The PDK used here is IHP SG13G2 with a modified .lib file: the timing, capacitance and power values were changed, while the .lef, .gds and wire RC files are unchanged. All results below are for the modified .lib, and differ from what the original PDK gives.

`src/rtl/fifo_wdelay_pkg.sv`:
```
// ============================================================================
// Module   : fifo_wdelay_pkg
// Brief    : Shared constants and helpers for the delayed-FIFO read path.
// Revision : 1.0 - initial release
// ============================================================================
`default_nettype none

package fifo_wdelay_pkg;

   localparam int DEFAULT_DATA_WIDTH = 4;
   localparam int FIFO_READ_LATENCY  = 5;

   // Bits needed to hold a count in the closed range 0..n.
   function automatic int count_width(input int n);
      return $clog2(n + 1);
   endfunction

endpackage

`default_nettype wire

```
`src/rtl/drain_skid_buf.sv`:
```
// ============================================================================
// Module   : drain_skid_buf
// Brief    : Circular capture buffer with occupancy and sticky overflow flag.
// Revision : 1.0 - initial release
// ============================================================================
`default_nettype none

module drain_skid_buf
   import fifo_wdelay_pkg::*;
#(
   parameter int DATA_WIDTH = DEFAULT_DATA_WIDTH,
   parameter int DEPTH      = 8
)(
   input  logic                           clk,
   input  logic                           rst_n,
   input  logic                           i_wr,
   input  logic [DATA_WIDTH-1:0]          i_wr_data,
   input  logic                           i_rd_ready,
   output logic                           o_valid,
   output logic [DATA_WIDTH-1:0]          o_rd_data,
   output logic [$clog2(DEPTH+1)-1:0]     o_occupancy,
   output logic                           o_overflow
);

   localparam int             PW     = (DEPTH > 1) ? $clog2(DEPTH) : 1;
   localparam int             CW     = count_width(DEPTH);
   localparam logic [PW-1:0]  C_LAST = PW'(DEPTH - 1);
   localparam logic [CW-1:0]  C_FULL = CW'(DEPTH);

   logic [DATA_WIDTH-1:0] r_mem [DEPTH];
   logic [PW-1:0]         r_wr_ptr;
   logic [PW-1:0]         r_rd_ptr;
   logic [CW-1:0]         r_occ;
   logic                  r_overflow;

   logic                  w_pop;
   logic                  w_full;
   logic                  w_push;
   logic [PW-1:0]         w_wr_next;
   logic [PW-1:0]         w_rd_next;

   assign w_pop  = (r_occ != '0) && i_rd_ready;
   assign w_full = (r_occ == C_FULL);
   // A full buffer can still accept a capture when the head leaves this cycle.
   assign w_push = i_wr && (!w_full || w_pop);

   assign w_wr_next = (r_wr_ptr == C_LAST) ? '0 : r_wr_ptr + 1'b1;
   assign w_rd_next = (r_rd_ptr == C_LAST) ? '0 : r_rd_ptr + 1'b1;

   always_ff @(posedge clk) begin
      if (rst_n && w_push) begin
         r_mem[r_wr_ptr] <= i_wr_data;
      end
   end

   always_ff @(posedge clk) begin
      if (!rst_n) begin
         r_wr_ptr   <= '0;
         r_rd_ptr   <= '0;
         r_occ      <= '0;
         r_overflow <= 1'b0;
      end else begin
         if (w_push) begin
            r_wr_ptr <= w_wr_next;
         end
         if (w_pop) begin
            r_rd_ptr <= w_rd_next;
         end
         case ({w_push, w_pop})
            2'b10:   r_occ <= r_occ + CW'(1);
            2'b01:   r_occ <= r_occ - CW'(1);
            default: r_occ <= r_occ;
         endcase
         if (i_wr && w_full && !w_pop) begin
            r_overflow <= 1'b1;
         end
      end
   end

   assign o_valid     = (r_occ != '0);
   assign o_rd_data   = r_mem[r_rd_ptr];
   assign o_occupancy = r_occ;
   assign o_overflow  = r_overflow;

endmodule

`default_nettype wire

```
`src/rtl/fifo_drain_ctrl.sv`:
```
// ============================================================================
// Module   : fifo_drain_ctrl
// Brief    : Credit-gated read controller turning a fixed-latency FIFO read
//            port into a valid/ready stream.
// Revision : 1.0 - initial release
// ============================================================================
`default_nettype none

module fifo_drain_ctrl
   import fifo_wdelay_pkg::*;
#(
   parameter int DATA_WIDTH   = DEFAULT_DATA_WIDTH,
   parameter int READ_LATENCY = FIFO_READ_LATENCY,
   parameter int SKID_DEPTH   = 8
)(
   input  logic                                clk,
   input  logic                                rst_n,
   input  logic                                en,
   input  logic                                fifo_empty,
   output logic                                fifo_read_en,
   input  logic [DATA_WIDTH-1:0]               fifo_data,
   output logic                                m_valid,
   input  logic                                m_ready,
   output logic [DATA_WIDTH-1:0]               m_data,
   output logic [$clog2(SKID_DEPTH+1)-1:0]     inflight,
   output logic [$clog2(SKID_DEPTH+1)-1:0]     occupancy,
   output logic                                overflow_err
);

   localparam int            CW      = count_width(SKID_DEPTH);
   localparam logic [CW:0]   C_DEPTH = (CW + 1)'(SKID_DEPTH);

   logic [READ_LATENCY-1:0] r_lat;
   logic [CW-1:0]           r_inflight;
   logic [CW-1:0]           w_occupancy;
   logic                    w_credit_ok;
   logic                    w_issue;
   logic                    w_capture;

   // Reserve a buffer slot for every read still travelling through the FIFO.
   assign w_credit_ok = ({1'b0, w_occupancy} + {1'b0, r_inflight}) < C_DEPTH;
   assign w_issue     = rst_n && en && !fifo_empty && w_credit_ok;
   assign w_capture   = r_lat[READ_LATENCY-1];

   generate
      if (READ_LATENCY == 1) begin : g_lat_one
         always_ff @(posedge clk) begin
            if (!rst_n) begin
               r_lat <= '0;
            end else begin
               r_lat <= w_issue;
            end
         end
      end else begin : g_lat_multi
         always_ff @(posedge clk) begin
            if (!rst_n) begin
               r_lat <= '0;
            end else begin
               r_lat <= {r_lat[READ_LATENCY-2:0], w_issue};
            end
         end
      end
   endgenerate

   always_ff @(posedge clk) begin
      if (!rst_n) begin
         r_inflight <= '0;
      end else begin
         case ({w_issue, w_capture})
            2'b10:   r_inflight <= r_inflight + CW'(1);
            2'b01:   r_inflight <= r_inflight - CW'(1);
            default: r_inflight <= r_inflight;
         endcase
      end
   end

   drain_skid_buf #(
      .DATA_WIDTH (DATA_WIDTH),
      .DEPTH      (SKID_DEPTH)
   ) u_buf (
      .clk         (clk),
      .rst_n       (rst_n),
      .i_wr        (w_capture),
      .i_wr_data   (fifo_data),
      .i_rd_ready  (m_ready),
      .o_valid     (m_valid),
      .o_rd_data   (m_data),
      .o_occupancy (w_occupancy),
      .o_overflow  (overflow_err)
   );

   assign fifo_read_en = w_issue;
   assign inflight     = r_inflight;
   assign occupancy    = w_occupancy;

endmodule

`default_nettype wire

```
`config.mk`:
```
export PLATFORM = ihp-sg13g2
export DESIGN_NAME = fifo_drain_ctrl
export DESIGN_NICKNAME = d
export VERILOG_FILES = /design/src/rtl/fifo_wdelay_pkg.sv /design/src/rtl/drain_skid_buf.sv /design/src/rtl/fifo_drain_ctrl.sv
export SDC_FILE = /design/constraint.sdc
export NUM_CORES = 1
export LEC_CHECK = 0
export BUFFER_PORTS_ARGS = -buffer_cell sg13g2_buf_2
export CAP_MARGIN = 15
export CELL_PAD_IN_SITES_DETAIL_PLACEMENT = 1
export CELL_PAD_IN_SITES_GLOBAL_PLACEMENT = 2
export CORE_MARGIN = 35
export CORE_UTILIZATION = 35
export DETAILED_ROUTE_END_ITERATION = 6
export GPL_ROUTABILITY_DRIVEN = 1
export LIB_FILES = /design/modified/sg13g2_stdcell_typ_1p20V_25C.lib
export PLACE_DENSITY = 0.74
export SLEW_MARGIN = 20
export SYNTH_ARGS = -nofsm -noshare
export SYNTH_HDL_FRONTEND = slang
export SYNTH_SLANG_ARGS = --single-unit
```
`constraint.sdc`:
```
create_clock -name clk -period 1.44 [get_ports clk]
set_clock_uncertainty 0.1 [all_clocks]
set_input_delay 0.216 -clock clk [delete_from_list [all_inputs] [get_ports clk]]
set_output_delay 0.216 -clock clk [all_outputs]
set_load 0.02 [all_outputs]
```
`ihp-sg13g2_excerpts/config.mk`:
```
# Some lines of ihp-sg13g2/config.mk
# A value set with ?= is a default, which the design's own settings replace.
export DONT_USE_CELLS += \
sg13g2_lgcp_1 \
sg13g2_sighold \
sg13g2_slgcp_1 \
sg13g2_dfrbp_2
export MIN_ROUTING_LAYER    ?= Metal2
export MAX_ROUTING_LAYER    ?= Metal5
```
`ihp-sg13g2_excerpts/tech.lef`:
```
# Some lines of ihp-sg13g2/lef/sg13g2_tech.lef
LAYER Metal1
  TYPE ROUTING ;
  DIRECTION HORIZONTAL ;
  PITCH 0.42 ;
  WIDTH 0.16 ;
END Metal1
LAYER Metal2
  TYPE ROUTING ;
  DIRECTION VERTICAL ;
  PITCH 0.48 ;
  WIDTH 0.20 ;
END Metal2
LAYER Metal3
  TYPE ROUTING ;
  DIRECTION HORIZONTAL ;
  PITCH 0.42 ;
  WIDTH 0.20 ;
END Metal3
LAYER Metal4
  TYPE ROUTING ;
  DIRECTION VERTICAL ;
  PITCH 0.48 ;
  WIDTH 0.20 ;
END Metal4
LAYER Metal5
  TYPE ROUTING ;
  DIRECTION HORIZONTAL ;
  PITCH 0.42 ;
  WIDTH 0.20 ;
END Metal5
# Some lines of ihp-sg13g2/lef/sg13g2_stdcell.lef
SITE CoreSite
  CLASS CORE ;
  SIZE 0.48 BY 3.78 ;
END CoreSite
```
`ihp-sg13g2_excerpts/setRC.tcl`:
```
# Some lines of ihp-sg13g2/setRC.tcl
# Resistance in kohm and capacitance in pF, per um of wire. Final timing uses extracted values instead.
set_layer_rc -layer Metal2 -resistance 2.53519E-03 -capacitance 1.69121E-04
set_layer_rc -layer Metal3 -resistance 1.54329E-03 -capacitance 1.82832E-04
set_layer_rc -layer Metal4 -resistance 6.31424E-04 -capacitance 1.66454E-04
set_layer_rc -layer Metal5 -resistance 6.84051E-04 -capacitance 8.57431E-05
set_wire_rc -signal -resistance 2.07259E-03 -capacitance 1.73072E-04
set_wire_rc -clock -resistance 2.48603E-03 -capacitance 1.44812E-04
```
`ihp-sg13g2_excerpts/modified/cells.lib`:
```
/* modified .lib: these are not the original PDK's values */
/* An excerpt, not the whole library; the values are the modified ones that the flow read. Cells:
   for some kinds of gate, the type with the most total area after synthesis of run 1. Some cells of
   the worst setup path after layout of run 1 are included. Some of that path's arcs have their
   delay table, with only the index points near the path's slews and loads. Further tables are
   examples, with their first few index points only. Other cells, attributes and tables are omitted.
   */
/* /design/modified/sg13g2_stdcell_typ_1p20V_25C.lib (modified) */
library (sg13g2_stdcell_typ_1p20V_25C) {
  delay_model : table_lookup;
  capacitive_load_unit (1,pf);
  leakage_power_unit : "1pW";
  time_unit : "1ns";
  voltage_unit : "1V";
  input_threshold_pct_fall : 50;
  input_threshold_pct_rise : 50;
  nom_voltage : 1.2;
  output_threshold_pct_fall : 50;
  output_threshold_pct_rise : 50;
  slew_lower_threshold_pct_fall : 20;
  slew_lower_threshold_pct_rise : 20;
  slew_upper_threshold_pct_fall : 80;
  slew_upper_threshold_pct_rise : 80;
  power_lut_template (POWER_7x7ds1) {
    variable_1 : input_transition_time;
    variable_2 : total_output_net_capacitance;
  }
  lu_table_template (TIMING_DELAY_7x7ds1) {
    variable_1 : input_net_transition;
    variable_2 : total_output_net_capacitance;
  }
  power_lut_template (passive_POWER_7x1ds1) {
    variable_1 : input_transition_time;
  }
  cell (sg13g2_a21oi_1) {
    area : 9.072;
    cell_leakage_power : 96.1607;
    pin (Y) {
      direction : "output";
      function : "!((A1*A2)+B1)";
      max_capacitance : 0.3;
      timing () {
        related_pin : "A1";
        timing_sense : negative_unate;
        timing_type : combinational;
        cell_rise (TIMING_DELAY_7x7ds1) {
          index_1 ("0.0186, 0.0966");
          index_2 ("0.001, 0.0234");
          values ( \
            "0.055354, 0.21087", \
            "0.0857244, 0.249171" \
          );
        }
      }
    }
    pin (A1) {
      direction : "input";
      capacitance : 0.00244128;
    }
    pin (A2) {
      direction : "input";
      capacitance : 0.00247009;
    }
    pin (B1) {
      direction : "input";
      capacitance : 0.00233141;
    }
  }
  cell (sg13g2_and2_1) {
    area : 9.072;
    cell_leakage_power : 118.345;
    pin (X) {
      direction : "output";
      function : "(A*B)";
      max_capacitance : 0.3;
      timing () {
        related_pin : "A";
        timing_sense : positive_unate;
        timing_type : combinational;
        cell_rise (TIMING_DELAY_7x7ds1) {
          index_1 ("0.0186, 0.0966, 0.174");
          index_2 ("0.001, 0.0234");
          values ( \
            "0.0815459, 0.166151", \
            "0.121139, 0.206941", \
            "0.147122, 0.23394" \
          );
        }
      }
    }
    pin (A) {
      direction : "input";
      capacitance : 0.00221203;
    }
    pin (B) {
      direction : "input";
      capacitance : 0.00220642;
    }
  }
  cell (sg13g2_buf_1) {
    area : 7.2576;
    cell_leakage_power : 165.475;
    pin (X) {
      direction : "output";
      function : "A";
      max_capacitance : 0.3;
    }
    pin (A) {
      direction : "input";
      capacitance : 0.00185598;
    }
  }
  cell (sg13g2_buf_2) {
    area : 9.072;
    pin (X) {
      direction : "output";
      function : "A";
      max_capacitance : 0.6;
      timing () {
        related_pin : "A";
        timing_sense : positive_unate;
        timing_type : combinational;
        cell_rise (TIMING_DELAY_7x7ds1) {
          index_1 ("0.0186, 0.0966, 0.174");
          index_2 ("0.001, 0.0468, 0.078");
          values ( \
            "0.067282, 0.151442, 0.20396", \
            "0.11221, 0.197668, 0.250128", \
            "0.14128, 0.228515, 0.281056" \
          );
        }
        cell_fall (TIMING_DELAY_7x7ds1) {
          index_1 ("0.0186, 0.0966");
          index_2 ("0.001, 0.0468");
          values ( \
            "0.0732572, 0.147082", \
            "0.116794, 0.192179" \
          );
        }
      }
    }
    pin (A) {
      direction : "input";
      capacitance : 0.00214779;
    }
  }
  cell (sg13g2_dfrbpq_1) {
    area : 48.9888;
    cell_leakage_power : 587.093;
    pin (Q) {
      direction : "output";
      function : "IQ";
      max_capacitance : 0.3;
    }
    pin (CLK) {
      direction : "input";
      capacitance : 0.00304665;
      internal_power () {
        rise_power (passive_POWER_7x1ds1) {
          index_1 ("0.0186, 0.0966");
          values ( \
            "0.00983165, 0.00948784" \
          );
        }
      }
    }
    pin (D) {
      direction : "input";
      capacitance : 0.00156158;
    }
    pin (RESET_B) {
      direction : "input";
      capacitance : 0.00559533;
    }
    ff (IQ,IQN) {
      clear : "RESET_B'";
      clocked_on : "CLK";
      next_state : "D";
    }
  }
  cell (sg13g2_dfrbpq_2) {
    area : 50.8032;
    pin (Q) {
      direction : "output";
      function : "IQ";
      max_capacitance : 0.6;
      timing () {
        related_pin : "CLK";
        timing_sense : non_unate;
        timing_type : rising_edge;
        cell_rise (TIMING_DELAY_7x7ds1) {
          index_1 ("0.0186, 0.0966");
          index_2 ("0.001, 0.0468, 0.078");
          values ( \
            "0.177528, 0.2536, 0.299772", \
            "0.21733, 0.293392, 0.33953" \
          );
        }
      }
    }
    pin (CLK) {
      direction : "input";
      capacitance : 0.00305697;
    }
    pin (D) {
      direction : "input";
      capacitance : 0.00156561;
    }
    pin (RESET_B) {
      direction : "input";
      capacitance : 0.00564379;
    }
    ff (IQ,IQN) {
      clear : "RESET_B'";
      clocked_on : "CLK";
      next_state : "D";
    }
  }
  cell (sg13g2_inv_1) {
    area : 5.4432;
    cell_leakage_power : 76.8639;
    pin (Y) {
      direction : "output";
      function : "!(A)";
      max_capacitance : 0.3;
      timing () {
        related_pin : "A";
        timing_sense : negative_unate;
        timing_type : combinational;
        cell_rise (TIMING_DELAY_7x7ds1) {
          index_1 ("0.0186, 0.0966, 0.174");
          index_2 ("0.001, 0.0234, 0.039");
          values ( \
            "0.0176856, 0.0730113, 0.110198", \
            "0.0342567, 0.109546, 0.148214", \
            "0.042535, 0.138486, 0.181664" \
          );
        }
      }
    }
    pin (A) {
      direction : "input";
      capacitance : 0.00341227;
    }
  }
  cell (sg13g2_mux2_1) {
    area : 18.144;
    cell_leakage_power : 263.583;
    pin (X) {
      direction : "output";
      function : "(!S*A0)+(S*A1)";
      max_capacitance : 0.3;
      timing () {
        related_pin : "A1";
        timing_sense : positive_unate;
        timing_type : combinational;
        cell_fall (TIMING_DELAY_7x7ds1) {
          index_1 ("0.0186, 0.0966, 0.174");
          index_2 ("0.001, 0.0234, 0.039");
          values ( \
            "0.102813, 0.182074, 0.221842", \
            "0.136396, 0.216703, 0.256678", \
            "0.161861, 0.244421, 0.284687" \
          );
        }
      }
      internal_power () {
        related_pin : "S";
        rise_power (POWER_7x7ds1) {
          index_1 ("0.0186, 0.0966, 0.174");
          index_2 ("0.001, 0.0234");
          values ( \
            "0.0105291, 0.0109705", \
            "0.0104231, 0.0108422", \
            "0.0103869, 0.0107239" \
          );
        }
      }
    }
    pin (A0) {
      direction : "input";
      capacitance : 0.00280836;
    }
    pin (A1) {
      direction : "input";
      capacitance : 0.00291346;
    }
    pin (S) {
      direction : "input";
      capacitance : 0.00510081;
    }
  }
  cell (sg13g2_nand2_1) {
    area : 7.2576;
    cell_leakage_power : 86.9328;
    pin (Y) {
      direction : "output";
      function : "!(A*B)";
      max_capacitance : 0.3;
      timing () {
        related_pin : "A";
        timing_sense : negative_unate;
        timing_type : combinational;
        cell_rise (TIMING_DELAY_7x7ds1) {
          index_1 ("0.0186, 0.0966, 0.174");
          index_2 ("0.001, 0.0234");
          values ( \
            "0.016357, 0.0625394", \
            "0.031468, 0.0932494", \
            "0.0390091, 0.117582" \
          );
        }
      }
    }
    pin (A) {
      direction : "input";
      capacitance : 0.00314566;
    }
    pin (B) {
      direction : "input";
      capacitance : 0.00324615;
    }
  }
  cell (sg13g2_nor2_1) {
    area : 7.2576;
    cell_leakage_power : 62.1926;
    pin (Y) {
      direction : "output";
      function : "!(A+B)";
      max_capacitance : 0.3;
      timing () {
        related_pin : "A";
        timing_sense : negative_unate;
        timing_type : combinational;
        cell_rise (TIMING_DELAY_7x7ds1) {
          index_1 ("0.0186, 0.0966, 0.174");
          index_2 ("0.001, 0.0234");
          values ( \
            "0.0339778, 0.140063", \
            "0.0531446, 0.165272", \
            "0.0635591, 0.187269" \
          );
        }
      }
      internal_power () {
        related_pin : "B";
        rise_power (POWER_7x7ds1) {
          index_1 ("0.0186, 0.0966, 0.174");
          index_2 ("0.001, 0.0234, 0.039");
          values ( \
            "0.00163174, 0.00193694, 0.00193878", \
            "0.00157081, 0.00175191, 0.00177786", \
            "0.00168337, 0.00173576, 0.00174966" \
          );
        }
      }
    }
    pin (A) {
      direction : "input";
      capacitance : 0.00255417;
    }
    pin (B) {
      direction : "input";
      capacitance : 0.00245201;
    }
  }
  cell (sg13g2_o21ai_1) {
    area : 9.072;
    cell_leakage_power : 116.509;
    pin (Y) {
      direction : "output";
      function : "!((A1+A2)*B1)";
      max_capacitance : 0.3;
      timing () {
        related_pin : "A1";
        timing_sense : negative_unate;
        timing_type : combinational;
        cell_rise (TIMING_DELAY_7x7ds1) {
          index_1 ("0.0186, 0.0966");
          index_2 ("0.001, 0.0234");
          values ( \
            "0.0614942, 0.205737", \
            "0.0877204, 0.235549" \
          );
        }
      }
    }
    pin (A1) {
      direction : "input";
      capacitance : 0.00380985;
    }
    pin (A2) {
      direction : "input";
      capacitance : 0.00377488;
    }
    pin (B1) {
      direction : "input";
      capacitance : 0.00362688;
    }
  }
  cell (sg13g2_or4_1) {
    area : 14.5152;
    cell_leakage_power : 91.8407;
    pin (X) {
      direction : "output";
      function : "(A+B+C+D)";
      max_capacitance : 0.3;
      timing () {
        related_pin : "A";
        timing_sense : positive_unate;
        timing_type : combinational;
        cell_rise (TIMING_DELAY_7x7ds1) {
          index_1 ("0.0186, 0.0966");
          index_2 ("0.001, 0.0234, 0.039");
          values ( \
            "0.0425565, 0.0864303, 0.114267", \
            "0.0696969, 0.113474, 0.14132" \
          );
        }
      }
    }
    pin (A) {
      direction : "input";
      capacitance : 0.00292427;
    }
    pin (B) {
      direction : "input";
      capacitance : 0.00282178;
    }
    pin (C) {
      direction : "input";
      capacitance : 0.00278476;
    }
    pin (D) {
      direction : "input";
      capacitance : 0.00269199;
    }
  }
  cell (sg13g2_tiehi) {
    area : 7.2576;
    cell_leakage_power : 58.0661;
    pin (L_HI) {
      direction : "output";
      function : "1";
    }
  }
  cell (sg13g2_xor2_1) {
    area : 14.5152;
    cell_leakage_power : 155.246;
    pin (X) {
      direction : "output";
      function : "(A^B)";
      max_capacitance : 0.3;
      timing () {
        related_pin : "A";
        timing_sense : non_unate;
        timing_type : combinational;
        cell_rise (TIMING_DELAY_7x7ds1) {
          index_1 ("0.0186, 0.0966");
          index_2 ("0.001, 0.0234, 0.039");
          values ( \
            "0.0405211, 0.13156, 0.193913", \
            "0.0602643, 0.154399, 0.216955" \
          );
        }
      }
    }
    pin (A) {
      direction : "input";
      capacitance : 0.00689432;
    }
    pin (B) {
      direction : "input";
      capacitance : 0.00616273;
    }
  }
}
```
The following results are with the modified .lib, not the original.
**Use of the excerpt's cells after synthesis of run 1**

Instances and area:

| library cell | number | area of all instances (um2) |
|---|---|---|
| dfrbpq_1 | 55 | 2694.4 |
| mux2_1 | 43 | 780.2 |
| nor2_1 | 20 | 145.2 |
| nand2_1 | 11 | 79.8 |
| and2_1 | 8 | 72.6 |
| xor2_1 | 5 | 72.6 |
| a21oi_1 | 7 | 63.5 |
| buf_1 | 8 | 58.1 |
| or4_1 | 2 | 29.0 |
| inv_1 | 5 | 27.2 |
| buf_2 | 2 | 18.1 |
| o21ai_1 | 2 | 18.1 |
| tiehi | 1 | 7.3 |
| other types (15) | 46 | 762.0 |
| all cells | 215 | 4828.0 |

**Cell delays on the worst setup path of the routed design of run 1**

Extracted parasitics: loads include the wires, and delays are computed at the effective capacitance, not at the whole load.

- Path type: register -> output
- Clock arrival at the launching flip-flop: 0.2814 ns

Arc by arc:

| library cell | timing arc | transitions | wire delay to the input (ns) | slew at the input (ns) | load capacitance (pF) | cell delay (ns) | output arrival (ns) |
|---|---|---|---|---|---|---|---|
| dfrbpq_2 | CLK->Q | rise->rise | 0.0000 | 0.0609 | 0.0159 | 0.2238 | 0.5053 |
| buf_2 | A->X | rise->rise | 0.0002 | 0.0480 | 0.0223 | 0.1234 | 0.6288 |
| mux4_1 | S0->X | rise->fall | 0.0001 | 0.0667 | 0.0087 | 0.2619 | 0.8908 |
| mux2_1 | A1->X | fall->fall | 0.0001 | 0.0574 | 0.0031 | 0.1268 | 1.0178 |
| buf_2 | A->X | fall->fall | 0.0000 | 0.0379 | 0.0247 | 0.1220 | 1.1398 |

- Arrival time: 1.1405 ns
- Required time: 1.1240 ns
- Setup slack: -0.0165 ns

The following results are with the modified .lib, not the original.
==> results by group, run 1 <==
Outcome
  • Status: complete, but fails checks
  • Failing checks: setup timing

Global routing
  • Vias in the first global route: about 1900
  • Initial antenna violation count: 0
  • GRT Total Usage: about 3.2%
  • Gr ovfl total: 0
  • First-pass GRT wire length: around 13000 um
  • Largest net degree at the start of global routing: 9

Place
  • Area after DPL: roughly 5400 sq um
  • RePlAce Congestion: between 0.5 and 0.6
  • Pre-CTS setup slack: roughly 0.15 ns
  • HPWL Detailed: about 6300 um
  • Port Buf Inserts: 23
  • Placed insts: approximately 290

CTS
  • Num Clock Sinks: 55
  • H-tree depth: 3
  • CTS tree: built
  • Clk buf depth: 2
  • Total CTS buffers: 9
  • Root buffer cell: buf_4
  • Reg clk slew, reported paths: 0.07 ns
  • Worst-skew pair later-pin latency: slightly below 0.3 ns

Synthesis
  • Post-synthesis sequential area ratio: between 50% and 60%
  • Synth area leader: dfrbpq_1
  • Ys flop type: dfrbpq_1
  • Mapped cell area: 4830 sq um
  • Cells taking the most area after synthesis: dfrbpq_1 56%, mux2_1 16%, mux4_1 6.3%, nor2_1 3.0%, nand2_1 1.7%
  • Seq cells post-synth: 55
  • Ys Warns: 1
  • Most common cell in the netlist: dfrbpq_1
  • Avg Inst Size Synth: between 20 and 25 sq um
  • Yosys cell types: 28
  • Post-Syn Instances: 215
  • Synth top cells by count: 55 x dfrbpq_1, 43 x mux2_1, 20 x nor2_1
  • Top-area cell type share of the netlist area: roughly 56%

Final layout
  • Layout cell share with drive strength beyond 1: between 10 and 15%
  • Post-layout instance area: 5600 sq um
  • Final #Nets: between 300 and 400
  • P&R area growth vs syn: 16.0%
  • Post-Layout Cell Count: roughly 300
  • ANT cells: 0

Hold path
  • Tightest Hold Check Type: input pin to flop
  • Hold depth: 4

Detailed routing
  • Starting DRT DRC Count: 43
  • TritonRoute pass-1 iters: 4
  • Avg WL per Cell: around 27 um
  • Drc violations: 0
  • Vias per inst: about 5.6
  • Post-route ant nets: 0
  • Total Wirelength: between 8000 and 9000 um
  • DR vias: approximately 1700

Pwr
  • Max VDD drop: 0.00555 V
  • Leak pwr: slightly below 500 nW
  • Pwr Density: between 500 and 600 nW/um^2

Critical path
  • CP Class: flop to primary output
  • Slowest CP cell: mux4_1
  • Worst path max stage delay: 0.26 ns
  • CP endpoint kind: primary output
  • Most used cell, CP: buf_2
  • Critical-path cell list: buf_2 -> mux4_1 -> mux2_1 -> buf_2
  • Arr. time, crit path: between 1 and 1.5 ns
  • Critical Path RT: ~1.1 ns
  • Crit path launch type: flop
  • Crit path max fanout: 4
  • Reg2Reg Depth: 6

Timing
  • Relative slew slack: a little over 90%
  • Final setup violation count: 3
  • Max-fanout violation count: 0
  • Fmax: roughly 690 MHz
  • Min Tclk post-route: about 1.5 ns
  • Crit share post-route: 101%
  • Max-slew violation count: 0
  • Hold Violations, Final: 0
  • Final WS setup: -0.0165 ns
  • Worst Tran Pin Value: about 0.23 ns
  • RSZ-0062 raised after global routing: true

Job
  • Max Cap Viol: 0

Floorplanning
  • Core footprint: 13300 sq um
  • Die width: 187 um
  • Die height: roughly 190 um
  • Rows: 30
  • Starting Density: roughly 36%
  • # IOs: 24
  • Die area: between 30000 and 40000 sq um
  • Tap Count: 0
==> cells in the final DEF, fill, tap and decap left out, types with 4 or more instances in the layout <==
master	count
mux4_1	8
inv_1	5
mux2_1	43
nand2_1	11
tiehi	55
nand2b_1	7
dfrbpq_2	4
buf_2	23
xor2_1	5
and2_1	8
dfrbpq_1	51
a21oi_1	7
nor2_1	20
buf_1	9
nor3_1	6
buf_4	11
==> power breakdown <==
group	internal (mW)	total [mW]	switching, mW
Sequential	1.93	2.01	0.0797
Clock	0.345	0.689	0.343
Combinational	0.271	0.504	0.233
Total	2.54	3.20	0.656
==> layer usage <==
metal	up-vias	wire, um	GRT usage, %	share of wire [%]
Metal1	926	-	-	-
Metal2	764	4160	7.21	51
Metal3	6	3910	5.72	48
Metal4	0	28	0	0.35
Metal5	-	0	0	0
==> cell type report <==
class                           instances  area (sq um)
Multi-Input combinational cell        142          1950
Inverter                                5          27.2
Fill cell                             886          7680
Tie cell                               55           399
Timing Repair Buffer                   37           376
Clock buffer                           10           145
Sequential cell                        55          2700
==> worst max-delay path, delay by kind of cell (launching register included) <==
family | cells | cell delay [ns]
buffers and inverters | 2 | 0.24
DFF | 1 | 0.22
muxes | 2 | 0.39
==> stage by stage <==
stage               TNS (ns)  total power, mW  hold slack [ns]  util [%]
floorplan                  0             2.45            0.176         -
global placement           0             2.53            0.176      40.4
detailed placement         0             2.54            0.182      40.4
CTS                   -0.140             3.24           0.0255      42.1
global route          -0.323             3.34           0.0687      42.2
finish               -0.0410             3.20           0.0893      42.2
==> cells by family after synthesis <==
logic type	Yosys count	share of synthesized area, %
mux	51	22.5
xor+xnor	8	2.41
buf+inv	17	3.57
other cells	1	0.150
compound gates	13	2.74
flops	55	55.8
simple gates	70	12.9
==> timing repair <==
action                                  4_1_cts  5_1_grt
endpoints found under the setup margin        5        6
setup buffers                                 2        1
hold buffers                                  1        0
gates cloned                                  0        0
hold endpoints to repair                      1        0
gates resized for setup                       6        3
==> sequential cells by signal (all words and copies together), names as in the netlist, named ones only <==
register	cells
r_lat	5
u_buf.o_occupancy	4
u_buf.r_rd_ptr	3
inflight	4
u_buf.r_wr_ptr	3
u_buf.r_mem	32
u_buf.o_overflow	1
==> path summary, 6_finish.rpt <==
kind / start / endpoint / slack, ns
worst min-delay path: m_ready / u_buf.r_rd_ptr[1] / 0.09
worst max-delay path: flop / m_data[1] / -0.02
worst min register to register: r_lat[0] / r_lat[1] / 0.20
worst max register to register: u_buf.o_occupancy[2] / inflight[1] / 0.09
(Power assumes the default switching activity.)
==> run 2: changes to the inputs <==
- CTS_CLUSTER_DIAMETER: default -> 50
- clock period: 1.44 -> 1.37 ns (I/O delays scaled with it)
The following results are with the modified .lib, not the original.
==> results by group, run 2 (synthesis results as in run 1) <==
Final layout
  • Most flop-heavy register: u_buf.r_mem
  • Layout cell share with drive strength beyond 1: 15.6% (+0.83 points)
  • Post-layout instance area: 5610 sq um (+0.16%)
  • Max reg flops: 32 (unchanged)
  • Most frequent cells in the layout: 55 x tiehi, 49 x dfrbpq_1, 43 x mux2_1, 24 x buf_2, 20 x nor2_1
  • Filler cell count: 892 (+0.68%)
  • Final #Nets: 317 (+0.96%)
  • ANT cells: 0 (unchanged)
  • P&R area growth vs syn: 16.2%
  • Commonest non-fill, non-tap cell in the layout: tiehi
  • Top Registers: u_buf.r_mem x32, r_lat x5
  • Fin util: 42.3% (+0.068 points)

Hold path
  • Hold depth: 3 (-1)
  • Hold Crit Start: en
  • Worst Hold End: r_lat[0]
  • Tightest Hold Check Type: input pin to flop

CTS
  • Num Clock Sinks: 55 (unchanged)
  • H-tree depth: 3 (unchanged)
  • Clk buf depth: 2 (unchanged)
  • Total CTS buffers: 9 (unchanged)
  • CTS tree: built
  • Worst-skew pair later-pin latency: 0.28 ns (about the same)
  • Root buffer cell: buf_4
  • Reg clk slew, reported paths: 0.06 ns (about the same)

Timing
  • RSZ-0062 raised after global routing: true
  • Hold Violations, Final: 0 (unchanged)
  • Worst hold slack: 0.0162 ns (-0.0731 ns)
  • Max-fanout violation count: 0 (unchanged)
  • Fmax: a little under 700 MHz
  • Final WS setup: -0.0790 ns (-0.0625 ns)
  • Relative slew slack: 91.3% (+0.28 points)
  • Max-slew violation count: 0 (unchanged)
  • Crit share post-route: 106%
  • Min Tclk post-route: 1.45 ns
  • Final setup violation count: 4 (+1)
  • Worst Tran Pin Value: 0.218 ns (-0.00704 ns)

Detailed routing
  • Total Wirelength: 8090 um (-0.14%)
  • TritonRoute pass-1 iters: 4 (unchanged)
  • Drc violations: 0 (unchanged)
  • Starting DRT DRC Count: 54 (+26%)
  • Post-route ant nets: 0 (unchanged)
  • Vias per inst: 5.39 (-3.4%)
  • DR vias: 1655 (-2.4%)
  • Metal3 WL post-DR: 3860 um (-1.3%)
  • Avg WL per Cell: 26.4 um (-1.1%)
  • Metal4 WL post-DR: 17 um (-39%)
  • Routed length on Metal2: 4210 um (+1.2%)

Critical path
  • Slowest CP cell: mux4_1
  • R2R Setup Slk: 0.10 ns (about the same)
  • FF-to-FF End: inflight[1]
  • Critical-path cell list: buf_2 -> mux4_1 -> mux2_1 -> buf_8
  • Top cell family by delay on the critical path: multiplexers
  • Arr. time, crit path: 1.14 ns (about the same)
  • Crit path launch type: flop
  • CP Class: flop to primary output
  • Critical Path RT: 1.06 ns (-0.06 ns)
  • Reg-to-Reg Start: u_buf.o_occupancy[2]
  • Crit path max fanout: 5 (+1)
  • CP endpoint kind: primary output
  • Worst path max stage delay: 0.26 ns (about the same)
  • Reg2Reg Depth: 6 (unchanged)
  • Crit path buf inv count: 2 (unchanged)

Floorplanning
  • Core footprint: 13300 sq um (unchanged)
  • Starting Density: 36.4% (unchanged)
  • Tap Count: 0 (unchanged)
  • Die width: 187 um (unchanged)
  • Rows: 30 (unchanged)
  • Die height: 187 um (unchanged)
  • Die area: 35100 sq um (unchanged)
  • # IOs: 24 (unchanged)

Global routing
  • Vias in the first global route: 1892 (+0.26%)
  • First-pass GRT wire length: 12700 um (-0.67%)
  • Largest net degree at the start of global routing: 9 (unchanged)
  • Initial antenna violation count: 0 (unchanged)
  • GRT Total Usage: 3.14% (-0.059 points)
  • Gr ovfl total: 0 (unchanged)

Place
  • RePlAce Congestion: 0.516 (+0.19%)
  • Pre-CTS setup slack: 0.0820 ns (-0.0716 ns)
  • HPWL Detailed: 6340 um (+0.63%)
  • Area after DPL: 5370 sq um (unchanged)
  • Port Buf Inserts: 23 (unchanged)

Pwr
  • Logic gate share of total power: 16.2% (+0.5 points)
  • Pwr Density: 600 nW/um^2 (+5.0%)
  • Switching part of the total: 20.4% (-0.12 points)
  • Part of the power in registers: 62.6% (about the same)
  • Total power: 3.37 mW (+5.2%)
  • Int Pwr: 2.68 mW (+5.4%)
  • Clock power share: 21.2% (-0.3 points)
  • Net switching power: 686 uW (+4.6%)
  • Max VDD drop: 0.00603 V (+8.7%)
  • Leak pwr: 486 nW (-0.70%)

Outcome
  • Failing checks: setup timing
  • Status: complete, but fails checks

Job
  • Max Cap Viol: 0 (unchanged)
run 2: cell types whose count changed in the layout (fill, tap and decap cells not counted), sizes merged:
| cell | previous run | this run |
|---|---|---|
| buf | 46 | 50 |
| dlygate4sd3 | 1 | 0 |
run 2: area by class of cell:
class	instances	area (sq um)	area share, %
Tie cell	55	399	7.11
Timing Repair Buffer	40	381	6.79
Sequential cell	55	2710	48.2
Clock buffer	10	145	2.59
Inverter	5	27.2	0.485
Multi-Input combinational cell	142	1950	34.8
run 2: power by group through the flow:
stage	logic, mW	clock network [mW]	registers, mW
final	0.545	0.715	2.11
after floorplan	0.458	0	2.11
after detailed placement	0.527	0	2.15
after CTS	0.534	0.746	2.11
after global routing	0.599	0.796	2.12
after global placement	0.522	0	2.14
run 2: worst max-delay path by stage:
stage,startpoint,endpoint,slack (ns),cells after the start
floorplan,u_buf.o_occupancy[2],inflight[1],0.005,6
global placement,fifo_empty,inflight[1],0.10,6
detailed placement,flop,m_data[1],0.08,4
CTS,flop,m_data[1],-0.10,4
global route,flop,m_data[3],-0.15,4
finish,flop,m_data[3],-0.08,4
run 2: what timing repair did:
item	CTS	global route
pin swaps	0	1
setup buffers	3	3
resized for setup	4	7
hold buffers	0	0
hold endpoints to repair	0	0
setup endpoints to repair	5	17
run 2: worst reg2reg max path: cells and delay by family (launching register included):
kind	cells	stage delay (ns)
buf+inv	1	0.16
flops	1	0.23
compound gates	2	0.21
mux	2	0.33
simple gates	1	0.12
run 2: per-stage QoR:
step	std cells	TNS [ns]
2_1_floorplan	269	0
3_3_place_gp	291	0
3_5_place_dp	291	0
4_1_cts	304	-0.383
5_1_grt	307	-0.598
6_report	307	-0.289
run 2: routing by layer:
layer	part of all wire, %	vias to the layer above	GRT usage, %
Metal1	-	932	-
Metal2	52	721	7.06
Metal3	48	2	5.62
Metal4	0.21	0	0
Metal5	0	-	0
==> run 3: changes to the inputs <==
- PLACE_DENSITY: 0.74 -> default
- PLACE_DENSITY_LB_ADDON: default -> 0.1
The following results are with the modified .lib, not the original.
==> results by group, run 3 (synthesis results as in run 1) <==
Outcome
  • Status: complete, but fails checks
  • Failing checks: setup timing

Detailed routing
  • Starting DRT DRC Count: 43 (-20%)
  • Post-route ant nets: 0 (unchanged)
  • Total Wirelength: 8550 um (+5.7%)
  • Avg WL per Cell: 27.5 um (+4.3%)
  • Vias per inst: 5.52 (+2.4%)
  • DR vias: 1717 (+3.7%)
  • Drc violations: 0 (unchanged)
  • TritonRoute pass-1 iters: 4 (unchanged)

Floorplanning
  • Core footprint: 13300 sq um (unchanged)
  • Starting Density: 36.4% (unchanged)
  • Die height: 187 um (unchanged)
  • Die width: 187 um (unchanged)
  • Die area: 35100 sq um (unchanged)
  • Rows: 30 (unchanged)
  • Tap Count: 0 (unchanged)
  • # IOs: 24 (unchanged)

CTS
  • Reg clk slew, reported paths: 0.07 ns (about the same)
  • Root buffer cell: buf_4
  • H-tree depth: 3 (unchanged)
  • Num Clock Sinks: 55 (unchanged)
  • Worst-skew pair later-pin latency: 0.29 ns (about the same)
  • CTS tree: built
  • Total CTS buffers: 9 (unchanged)
  • Clk buf depth: 2 (unchanged)

Place
  • Pre-CTS setup slack: 0.0791 ns (-0.00286 ns)
  • Port Buf Inserts: 23 (unchanged)
  • HPWL Detailed: 6630 um (+4.6%)
  • RePlAce Congestion: 0.510 (-1.1%)

Critical path
  • FF-to-FF End: inflight[1]
  • Reg-to-Reg Start: u_buf.o_occupancy[3]
  • Crit path launch type: flop
  • R2R Setup Slk: 0.05 ns (-0.05 ns)
  • Arr. time, crit path: 1.16 ns (+0.02 ns)
  • CP endpoint kind: primary output
  • Reg2Reg Depth: 6 (unchanged)
  • Crit path max fanout: 4 (-1)
  • Critical Path RT: 1.06 ns (about the same)
  • CP Class: flop to primary output

Global routing
  • Vias in the first global route: 1953 (+3.2%)
  • GRT Total Usage: 3.36% (+0.23 points)
  • First-pass GRT wire length: 13300 um (+4.9%)
  • Largest net degree at the start of global routing: 9 (unchanged)
  • Initial antenna violation count: 0 (unchanged)
  • Gr ovfl total: 0 (unchanged)

Final layout
  • Layout cell share with drive strength beyond 1: 16.4% (+0.76 points)
  • Final #Nets: 321 (+1.3%)
  • Max reg flops: 32 (unchanged)
  • ANT cells: 0 (unchanged)
  • Commonest non-fill, non-tap cell in the layout: tiehi
  • Most frequent cells in the layout: 55 x tiehi, 49 x dfrbpq_1, 43 x mux2_1, 21 x buf_2, 19 x nor2_1
  • Filler cell count: 891 (-0.11%)
  • Sequential cell area: 2710 sq um (unchanged)
  • Multi-input gate area in the final layout: 1960 sq um (+0.19%)
  • Most flop-heavy register: u_buf.r_mem
  • P&R area growth vs syn: 18.9%
  • Fin util: 43.2% (+0.96 points)
  • Top Registers: u_buf.r_mem x32, r_lat x5

Timing
  • Final WS setup: -0.0911 ns (-0.0121 ns)
  • Worst Tran Pin Value: 0.223 ns (+0.00465 ns)
  • Final setup violation count: 4 (unchanged)
  • Fmax: 684 MHz (-0.83%)
  • RSZ-0062 raised after global routing: true
  • Crit share post-route: 107% (+0.88 points)
  • Max-fanout violation count: 0 (unchanged)
  • Hold Violations, Final: 0 (unchanged)
  • Min Tclk post-route: 1.46 ns (+0.0121 ns)
  • Max-slew violation count: 0 (unchanged)
  • Sum of negative setup slack: -0.312 ns (-0.0226 ns)
  • Relative slew slack: 91.1% (-0.19 points)
  • Worst hold slack: 0.0694 ns (+0.0532 ns)

Hold path
  • Tightest Hold Check Type: input pin to flop
  • Hold Crit Start: m_ready
  • Hold depth: 4 (+1)

Pwr
  • Leak pwr: 485 nW (-0.20%)
  • Max VDD drop: 0.00699 V (+16%)
  • Pwr Density: 593 nW/um^2 (-1.2%)

Job
  • Max Cap Viol: 0 (unchanged)
==> run 3: changes by cell type in the layout (fill, tap and decap cells not counted), sizes merged <==
cell,before,now
buf,50,54
==> run 3: cell type report <==
class,count,area share (%)
inverters,5,0.474
tie cells,55,6.96
multi-input cells,142,34.1
flip-flops and latches,55,47.1
clock buffers,10,2.53
repair buffers,44,8.79
==> run 3: timing repair <==
item / 4_1_cts / 5_1_grt
pin swaps: 0 / 1
setup buffers: 1 / 6
resized for setup: 14 / 9
hold buffers: 0 / 0
setup endpoints to repair: 5 / 10
endpoints found under the hold margin: 0 / 0
==> run 3: worst max-delay path: stages, from the launching register on <==
cell and delay [ns]:
dfrbpq_2 0.25, buf_8 0.12, mux4_1 0.24, mux2_1 0.15
buf_8 0.11
==> run 3: how the worst max path moves through the flow <==
stage	startpoint	end	slack, ns	depth (start not counted)
floorplan	u_buf.o_occupancy[2]	inflight[1]	0.005	6
global placement	fifo_empty	inflight[1]	0.09	6
detailed placement	fifo_empty	inflight[1]	0.08	6
CTS	flop	m_data[1]	-0.12	4
global route	flop	m_data[1]	-0.18	4
finish	flop	m_data[1]	-0.09	4
==> run 3: stage by stage <==
stage / cells / area, sq um / total power, mW
final: 311 / 5740 / 3.40
after global routing: 311 / 5740 / 3.56
after CTS: 305 / 5660 / 3.44
after detailed placement: 294 / 5390 / 2.69
after global placement: 294 / 5390 / 2.68
after floorplan: 269 / 5220 / 2.57
==> run 3: power breakdown <==
part / internal (mW) / switching, mW / total, mW
sequential: 2.03 / 0.0794 / 2.11
combinational: 0.309 / 0.264 / 0.573
clock: 0.362 / 0.357 / 0.720
==> run 3: layer usage <==
| layer | vias up | wire [um] | track usage [%] |
|---|---|---|---|
| Metal1 | 940 | - | - |
| Metal2 | 773 | 4540 | 8.03 |
| Metal3 | 4 | 3960 | 5.66 |
| Metal4 | 0 | 46 | 0 |
| Metal5 | - | 0 | 0 |
